==> config.mk <==
export PLATFORM = asap7
export DESIGN_NAME = audio_pwm_out
export DESIGN_NICKNAME = d
export VERILOG_FILES = /design/src/rtl/audio_pkg.sv /design/src/rtl/sample_fifo.sv /design/src/rtl/audio_pwm_out.sv
export SDC_FILE = /design/constraint.sdc
export NUM_CORES = 1
export LEC_CHECK = 0
export ABC_AREA = 0
export CAP_MARGIN = 20
export CORE_UTILIZATION = 49
export CORNER = TC
export DETAILED_ROUTE_END_ITERATION = 6
export DONT_BUFFER_PORTS = 1
export PLACE_DENSITY = 0.68
export SLEW_MARGIN = 10
export SYNTH_ARGS = -nofsm -noshare
export SYNTH_HDL_FRONTEND = slang
export SYNTH_HIERARCHICAL = 1
export SYNTH_MINIMUM_KEEP_SIZE = 0
export SYNTH_SLANG_ARGS = --single-unit
==> constraint.sdc <==
# times in ps, capacitances in fF
create_clock -name clk -period 340 [get_ports clk]
set_input_delay 17 -clock clk [delete_from_list [all_inputs] [get_ports clk]]
set_output_delay 17 -clock clk [all_outputs]
set_load 10 [all_outputs]
==> src/rtl/audio_pkg.sv <==
// rtl/audio_pkg.sv - shared audio sample types and constants
package audio_pkg;

    localparam int SAMPLE_W  = 4;
    localparam int PWM_STEPS = 16;

    typedef logic [SAMPLE_W-1:0] sample_t;

endpackage

==> src/rtl/sample_fifo.sv <==
// rtl/sample_fifo.sv - synchronous sample FIFO feeding the PWM stage
// clk/rst: clock, synchronous active-high reset
// push/din: write request and data (ignored while full)
// pop/dout: read request (ignored while empty), head of queue (combinational)
// level/full/empty: registered occupancy and flags derived from it
module sample_fifo
    import audio_pkg::*;
#(
    parameter int DEPTH = 4
) (
    input  logic                     clk,
    input  logic                     rst,
    input  logic                     push,
    input  logic                     pop,
    input  logic [SAMPLE_W-1:0]      din,
    output logic [SAMPLE_W-1:0]      dout,
    output logic [$clog2(DEPTH):0]   level,
    output logic                     full,
    output logic                     empty
);

    localparam int AW = $clog2(DEPTH);
    localparam int LW = AW + 1;

    sample_t         mem [DEPTH];
    logic [AW-1:0]   wr_ptr;
    logic [AW-1:0]   rd_ptr;
    logic            do_push;
    logic            do_pop;

    assign full    = (level == LW'(DEPTH));
    assign empty   = (level == '0);
    assign do_push = push && !full;
    assign do_pop  = pop && !empty;
    assign dout    = mem[rd_ptr];

    // Storage needs no reset; occupancy alone defines which entries are live.
    always_ff @(posedge clk) begin
        if (do_push) begin
            mem[wr_ptr] <= din;
        end
    end

    always_ff @(posedge clk) begin
        if (rst) begin
            wr_ptr <= '0;
            rd_ptr <= '0;
            level  <= '0;
        end else begin
            if (do_push) begin
                wr_ptr <= wr_ptr + AW'(1);
            end
            if (do_pop) begin
                rd_ptr <= rd_ptr + AW'(1);
            end
            case ({do_push, do_pop})
                2'b10:   level <= level + LW'(1);
                2'b01:   level <= level - LW'(1);
                default: level <= level;
            endcase
        end
    end

endmodule

==> src/rtl/audio_pwm_out.sv <==
// rtl/audio_pwm_out.sv - buffered 4-bit sample to single-bit PWM output
// clk/rst: clock, synchronous active-high reset
// enable: run the PWM; when low the output idles and the FIFO still fills
// sample_valid/sample_data/sample_ready: upstream sample handshake
// pwm_out: registered PWM pin, one 16-step period per sample
// fifo_level: FIFO occupancy 0..DEPTH
// period_start: one-clock pulse on the first clock of each period
// underrun: sticky, set when a period boundary finds the FIFO empty
module audio_pwm_out
    import audio_pkg::*;
#(
    parameter int DEPTH    = 4,
    parameter int PRESCALE = 1
) (
    input  logic                     clk,
    input  logic                     rst,
    input  logic                     enable,
    input  logic                     sample_valid,
    input  logic [SAMPLE_W-1:0]      sample_data,
    output logic                     sample_ready,
    output logic                     pwm_out,
    output logic [$clog2(DEPTH):0]   fifo_level,
    output logic                     period_start,
    output logic                     underrun
);

    localparam int PSC_W = (PRESCALE > 1) ? $clog2(PRESCALE) : 1;
    localparam logic [PSC_W-1:0] PSC_MAX = PSC_W'(PRESCALE - 1);
    localparam sample_t CNT_LAST = sample_t'(PWM_STEPS - 1);

    logic [PSC_W-1:0] psc;
    logic [PSC_W-1:0] psc_next;
    sample_t          cnt;
    sample_t          cnt_next;
    sample_t          duty;
    sample_t          duty_next;
    sample_t          fifo_dout;
    logic             fifo_full;
    logic             fifo_empty;
    logic             tick;
    logic             boundary;
    logic             pop;

    assign sample_ready = !fifo_full;

    sample_fifo #(
        .DEPTH (DEPTH)
    ) u_fifo (
        .clk   (clk),
        .rst   (rst),
        .push  (sample_valid),
        .pop   (pop),
        .din   (sample_data),
        .dout  (fifo_dout),
        .level (fifo_level),
        .full  (fifo_full),
        .empty (fifo_empty)
    );

    always_comb begin
        tick      = (psc == PSC_MAX);
        boundary  = enable && tick && (cnt == CNT_LAST);
        // An empty FIFO at the boundary is an underrun even if a push lands
        // on the same edge; that sample waits for the next boundary.
        pop       = boundary && !fifo_empty;
        psc_next  = '0;
        cnt_next  = '0;
        duty_next = '0;
        if (enable) begin
            psc_next  = tick ? '0 : psc + PSC_W'(1);
            cnt_next  = tick ? cnt + sample_t'(1) : cnt;
            duty_next = pop ? fifo_dout : duty;
        end
    end

    always_ff @(posedge clk) begin
        if (rst) begin
            psc          <= '0;
            cnt          <= '0;
            duty         <= '0;
            pwm_out      <= 1'b0;
            period_start <= 1'b0;
            underrun     <= 1'b0;
        end else begin
            psc          <= psc_next;
            cnt          <= cnt_next;
            duty         <= duty_next;
            // Comparing next-state values lines the output up with the new
            // period on its very first clock.
            pwm_out      <= enable && (cnt_next < duty_next);
            period_start <= boundary;
            if (boundary && fifo_empty) begin
                underrun <= 1'b1;
            end
        end
    end

endmodule

==> impl_metrics.env, run 1 <==
export IMPL_clockRootBuffer="BUFx2_ASAP7_75t_R"
export IMPL_dieArea_um2=87.5
export IMPL_kind_of_capture_point_of_the_worst_setup_path="flip-flop"
export IMPL_required_time_reported_for_the_critical_path_endpoint_ps=394
export IMPL_tns_setup_ps=0
export IMPL_power_ir_vdd_worst_uv=2410
export IMPL_start_util_pct=51.8
export IMPL_synthArstFlopShare_pct=0
export IMPL_die_w_um=9.36
export IMPL_floorplan_core_area_um2=51.2
export IMPL_grt_ovfl_total=0
export IMPL_outcome="finished, final reports clean"
export IMPL_critical_path_arrival_ps=364
export IMPL_clock_tree_buffer_depth=2
export IMPL_clock_transition_at_path_regs_ps=36
export IMPL_power_per_cell_area_nw_per_um2=11100
export IMPL_max_cap_viol_count=0
export IMPL_final_nets=245
export IMPL_crit_path_max_fanout=9
export IMPL_postSynthAreaPerCell_um2=0.125
export IMPL_cts_tree="done"
export IMPL_placed_cells=259
export IMPL_num_rows=26
export IMPL_leakage_nw=26.0
export IMPL_area_growth_syn_to_layout_pct=13.5
export IMPL_synth_cell_types=35
export IMPL_tightest_slew_ps=102
export IMPL_kind_of_start_point_of_the_critical_path="flip-flop"
export IMPL_clock_fmax_mhz=3230
export IMPL_top_signal_layer_used="M5"
export IMPL_grt_first_pass_wirelength_um=723
export IMPL_synth_warnings=33
export IMPL_detailroute_wirelength_m3_um=222
export IMPL_postLayoutCellArea_um2=30.1
export IMPL_synth_net_count=220
export IMPL_wire_per_inst_um=1.50
export IMPL_yosysSeqAreaShare_pct=40.7
export IMPL_synth_cells=212
export IMPL_detail_route_vias_per_cell=6.09
export IMPL_via_count=1767
export IMPL_report_final_setup_viol=0
export IMPL_maxSlewViolCount=0
export IMPL_ios=15
export IMPL_m2Wirelength_um=165
export IMPL_min_period_ps=310
export IMPL_class_of_the_most_critical_hold_timing_path="primary input to flip-flop"
export IMPL_final_antenna_net_count=0
export IMPL_path_class="flip-flop to flip-flop"
export IMPL_dp_hpwl_um=314
export IMPL_postPlaceCellArea_um2=27.4
export IMPL_timing_critical_path_slowest_cell_delay_ps=90
export IMPL_detail_route_drc_violations=0
export IMPL_largest_net_degree_at_the_start_of_global_routing=13
export IMPL_place_congestion=0.563
export IMPL_synth_seq_cells=37
export IMPL_route_final_wire_length_um=434
export IMPL_timing_clock_skew_ps=5.08
export IMPL_htree_num_levels=2
export IMPL_finalHoldViolCount=0
export IMPL_area_of_the_mapped_netlist_um2=26.5
export IMPL_insertion_delay_ps=54
export IMPL_route_m4_wl_um=27
export IMPL_worstPathCellList="BUFx6f -> NAND2x1 -> OA21x2 -> AO21x1 -> AND2x2 -> AO21x1 -> MAJx2 -> AO33x2 -> AO21x2"
export IMPL_finalCritPeriodShare_pct=91.2
export IMPL_path_common_cell="AO21x1_ASAP7_75t_R"
export IMPL_final_instance_count_excl_fill=290
export IMPL_rsz0062_at_grt="no"
export IMPL_cts_inserted_buffers=5
export IMPL_max_slew_margin_pct=68.2
export IMPL_port_buffers=0
export IMPL_min_delay_start="sample_valid"
export IMPL_drt_pass1_iter_count=3
export IMPL_drt_iter0_markers=11
export IMPL_first_global_vias=1717
export IMPL_cts_num_sinks=37
export IMPL_die_y_um=9.36
export IMPL_timing_critical_path_slowest_stage_cell="DFFHQNx1_ASAP7_75t_R"
export IMPL_diodes=0
export IMPL_post_cts_resize_count=0
export IMPL_post_cts_repair_setup_buffers=0
export IMPL_drive_above_1_share_pct=32.8
export IMPL_tot_gr_track_use_pct=6.36
export IMPL_ys_dominant_reg_cell="DFFHQNx1_ASAP7_75t_R"
-- logic make-up after synthesis --
| group | Yosys count | share of synthesized area (%) |
|---|---|---|
| other cells | 1 | 0.165 |
| buf+inv | 46 | 10.5 |
| compound gates | 53 | 20.4 |
| simple gates | 69 | 24.7 |
| fa+ha+maj | 1 | 0.495 |
| flops | 37 | 40.7 |
| xor+xnor | 5 | 3.08 |
-- synthesized netlist by cell type, types with 2 or more instances --
master	instances	area share, %
DFFHQNx1_ASAP7_75t_R	37	41
INVx1_ASAP7_75t_R	33	5.4
AO21x1_ASAP7_75t_R	26	8.6
AND3x1_ASAP7_75t_R	20	6.6
NAND2x1_ASAP7_75t_R	15	4.9
NOR2x1_ASAP7_75t_R	13	4.3
OA211x2_ASAP7_75t_R	10	4.4
OA21x2_ASAP7_75t_R	8	3.1
AND2x2_ASAP7_75t_R	7	2.3
BUFx6f_ASAP7_75t_R	5	2.7
BUFx2_ASAP7_75t_R	4	1.1
OR3x1_ASAP7_75t_R	4	1.3
OAI21x1_ASAP7_75t_R	3	1.3
AOI21x1_ASAP7_75t_R	2	0.88
BUFx3_ASAP7_75t_R	2	0.66
OR2x2_ASAP7_75t_R	2	0.66
XNOR2x2_ASAP7_75t_R	2	1.2
XOR2x2_ASAP7_75t_R	2	1.2
-- per-stage QoR --
stage	setup slack [ps]	utilization (%)	hold slack, ps	total power, mW
finish	30.0	58.8	2.45	0.334
global route	17.8	58.8	0.251	0.342
CTS	30.8	58.4	0.0609	0.334
detailed placement	35.5	53.6	12.5	0.235
global placement	39.8	53.6	12.4	0.233
floorplan	33.1	-	11.7	0.231
-- routing by layer --
layer,vias to the layer above,global-route usage [%]
M1,738,-
M2,942,12.7
M3,67,13.3
M4,20,2.53
M5,0,2.35
M6,0,0
M7,-,0
-- report_power, final --
group	total, mW	leakage (nW)	switching, mW	internal, mW
sequential	0.167	8.30	0.0116	0.156
clock	0.0963	1.27	0.0457	0.0506
combinational	0.0707	16.5	0.0328	0.0378
total	0.334	26.0	0.0902	0.244
-- timing repair --
item	in CTS	in global routing
endpoints found under the setup margin	0	0
hold buffers	20	3
hold endpoints to repair	36	3
-- path summary, 6_finish.rpt --
path,slack (ps),endpoint,cells past startpoint
setup reg to reg,30,pwm_out,9
hold reg to reg,64,flip-flop,2
setup / recovery,30,pwm_out,9
hold / removal,2,u_fifo/wr_ptr[1],3
-- worst max-delay path, delay by kind of cell, from the launching register on --
kind,cells,cell delay [ps]
buffers and inverters,1,34
AOI/OAI and AO/OA,5,124
DFF,1,90
adders and majority gates,1,32
and+or+nand+nor,2,29
-- sequential cells by signal (all words and copies together) (netlist names), named ones only --
register / cells
cnt: 4
duty: 4
period_start: 1
psc: 1
pwm_out: 1
u_fifo/level: 3
u_fifo/mem: 16
u_fifo/rd_ptr: 2
u_fifo/wr_ptr: 2
underrun: 1
-- area by class of cell --
class / instances / area [µm²]
Tap cell: 52 / 1.52
Sequential cell: 37 / 10.8
Clock buffer: 7 / 0.919
Timing Repair Buffer: 29 / 2.26
Tie cell: 1 / 0.0437
Fill cell: 258 / 21.1
Inverter: 35 / 1.59
Clock inverter: 1 / 0.0729
Multi-Input combinational cell: 128 / 12.9
-- cell usage in the layout, fill, tap and decap left out, drive strengths merged --
cell type	instances
OAI21	3
XOR2	3
DFFHQN	37
AO21	27
NOR3	1
AOI21	2
OA211	10
NAND3	1
OR3	5
TIELO	1
AOI211	1
AO33	1
NOR2	13
BUF	36
OR4	1
INV	36
OA21	8
AND5	1
XNOR2	2
NAND2	16
AND3	21
MAJ	1
OR2	2
AOI22	1
AND2	8
(Power assumes the default switching activity.)
==> run 2: changes to the inputs <==
Settings changed: PLACE_DENSITY 0.68 to 0.76, RECOVER_POWER set to 25, SKIP_CTS_REPAIR_TIMING set to 1.
==> run 2 against run 1 <==
Worst hold slack got worse by 0.21 ps. Power decreased by 0.47%. Non-clock buffer count decreased by 3. First-iteration DRC count decreased by 18%. Sequential power about the same. Final cell count decreased by 1.0%. Wire length decreased by 4.1%. Critical path depth unchanged. Die area unchanged. Register-to-register slack improved by 7 ps. Maximum frequency increased by 2.3%. Sequential share of layout area increased by 0.39 points. Critical path type unchanged.
==> impl_metrics.env, run 2 (same netlist as run 1, synthesis figures left out) <==
export IMPL_wire_per_inst_um=1.45
export IMPL_route_final_wire_length_um=416
export IMPL_die_w_um=9.36
export IMPL_m2Wirelength_um=168
export IMPL_kind_of_start_point_of_the_critical_path="flip-flop"
export IMPL_power_per_cell_area_nw_per_um2=11200
export IMPL_internal_power_uw=243
export IMPL_final_common_cell="DFFHQNx1_ASAP7_75t_R"
export IMPL_kind_of_capture_point_of_the_worst_setup_path="flip-flop"
export IMPL_critical_path_arrival_ps=350
export IMPL_drt_pass1_iter_count=2
export IMPL_clock_power_share_pct=28.9
export IMPL_leakage_nw=25.5
export IMPL_worstPathCellList="NOR2x1 -> AND5x2 -> NAND2x2 -> INVx4 -> INVx1 -> AND3x1 -> OR3x1 -> AOI21x1 -> BUFx2"
export IMPL_first_global_vias=1541
export IMPL_dieArea_um2=87.5
export IMPL_cts_num_sinks=37
export IMPL_reg2reg_from="cnt[1]"
export IMPL_detail_route_vias_per_cell=6.08
export IMPL_detail_route_drc_violations=0
export IMPL_clock_tree_buffer_depth=2
export IMPL_max_slew_margin_pct=68.1
export IMPL_report_final_setup_viol=0
export IMPL_rsz0062_at_grt="no"
export IMPL_clock_fmax_mhz=3300
export IMPL_htree_num_levels=2
export IMPL_dp_hpwl_um=301
export IMPL_place_congestion=0.509
export IMPL_leading_cell_types_in_the_layout_fill_and_taps_excluded="DFFHQNx1_ASAP7_75t_R (37), INVx1_ASAP7_75t_R (33), BUFx2_ASAP7_75t_R (28)"
export IMPL_outcome="finished, final reports clean"
export IMPL_class_of_the_most_critical_hold_timing_path="primary input to flip-flop"
export IMPL_min_period_ps=303
export IMPL_tightest_slew_ps=102
export IMPL_cts_inserted_buffers=5
export IMPL_clock_transition_at_path_regs_ps=37
export IMPL_die_y_um=9.36
export IMPL_largest_register="u_fifo/mem"
export IMPL_finalCritPeriodShare_pct=89.1
export IMPL_final_antenna_net_count=0
export IMPL_maxSlewViolCount=0
export IMPL_max_cap_viol_count=0
export IMPL_insertion_delay_ps=54
export IMPL_largest_register_ff_count=16
export IMPL_diodes=0
export IMPL_ios=15
export IMPL_critPathLaunch="cnt[1]"
export IMPL_power_total_uw=333
export IMPL_reg_largest_list="u_fifo/mem x16, cnt x4, duty x4"
export IMPL_path_class="flip-flop to flip-flop"
export IMPL_net_switching_component_of_the_power_uw=89.2
export IMPL_timing_clock_skew_ps=5.02
export IMPL_tns_setup_ps=0
export IMPL_num_rows=26
export IMPL_timing_critical_path_slowest_stage_cell="DFFHQNx1_ASAP7_75t_R"
export IMPL_detailroute_wirelength_m3_um=202
export IMPL_required_time_reported_for_the_critical_path_endpoint_ps=387
export IMPL_p_comb_share_pct=20.8
export IMPL_crit_path_max_fanout=6
export IMPL_grt_first_pass_wirelength_um=658
export IMPL_port_buffers=0
export IMPL_area_growth_syn_to_layout_pct=12.3
export IMPL_netSwitchingFraction_pct=26.8
export IMPL_via_count=1744
export IMPL_start_util_pct=51.8
export IMPL_floorplan_core_area_um2=51.2
export IMPL_min_delay_start="sample_data[2]"
export IMPL_tot_gr_track_use_pct=5.91
export IMPL_drive_above_1_share_pct=31.9
export IMPL_cts_tree="done"
export IMPL_grt_ovfl_total=0
export IMPL_drt_iter0_markers=9
export IMPL_placed_cells=258
export IMPL_pwr_share_seq_pct=50.3
export IMPL_timing_critical_path_slowest_cell_delay_ps=73
export IMPL_clockRootBuffer="BUFx2_ASAP7_75t_R"
export IMPL_power_ir_vdd_worst_uv=2410
export IMPL_fillCellCount=273
export IMPL_finalHoldViolCount=0
export IMPL_largest_net_degree_at_the_start_of_global_routing=13
export IMPL_route_m4_wl_um=30
export IMPL_final_nets=242
export IMPL_final_instance_count_excl_fill=287
-- run 2: cell types whose count changed in the layout (fill, tap and decap cells not counted) --
cell,change
BUFx6f_ASAP7_75t_R,-1
BUFx3_ASAP7_75t_R,-2
-- run 2: path summary, 6_finish.rpt --
check / to / slack [ps] / depth (start not counted)
setup / recovery: u_fifo/level[1] / 37 / 9
hold / removal: u_fifo/mem[3][2] / 2 / 3
setup reg to reg: u_fifo/level[1] / 37 / 9
hold reg to reg: u_fifo/mem[2][2] / 64 / 2
-- run 2: routing by layer --
| layer | vias to the layer above | track usage (%) | share of wire [%] |
|---|---|---|---|
| M4 | 16 | 2.48 | 7.2 |
| M7 | - | 0 | 0 |
| M1 | 731 | - | - |
| M5 | 0 | 2.25 | 3.4 |
| M2 | 927 | 13.0 | 40 |
| M3 | 70 | 11.1 | 49 |
| M6 | 0 | 0 | 0 |
-- run 2: layout make-up --
type | instances | area (µm²) | share of cell area [%]
clock buffers | 7 | 0.919 | 3.09
clock inverters | 1 | 0.0729 | 0.245
inverters | 35 | 1.59 | 5.34
multi-input cells | 128 | 12.9 | 43.3
flip-flops and latches | 37 | 10.8 | 36.2
well taps | 52 | 1.52 | 5.09
tie cells | 1 | 0.0437 | 0.147
repair buffers | 26 | 1.94 | 6.51
-- run 2: stage by stage --
step	setup WS [ps]	cell area, µm²	util [%]	hold slack, ps
after floorplan	33.1	26.5	-	11.7
after global placement	44.8	27.3	53.3	13.3
after detailed placement	40.8	27.3	53.3	13.3
after CTS	35.8	28.3	55.2	-52.8
after global routing	27.2	29.8	58.2	0.0361
final	37.1	29.8	58.2	2.24
-- run 2: power by group through the flow --
stage                     Clock [mW]  Sequential, mW  Combinational (mW)
after global routing          0.0998           0.168              0.0727
after floorplan                    0           0.171              0.0605
final                         0.0963           0.167              0.0691
after CTS                     0.0969           0.167              0.0610
after global placement             0           0.173              0.0602
after detailed placement           0           0.173              0.0608
-- run 2: worst max-delay path, delay by kind of cell, from the launching register on --
family,cells,cell delay (ps)
AO/OA/AOI/OAI,1,13
flip-flops,1,73
AND/OR/NAND/NOR,5,154
buffers and inverters,3,55
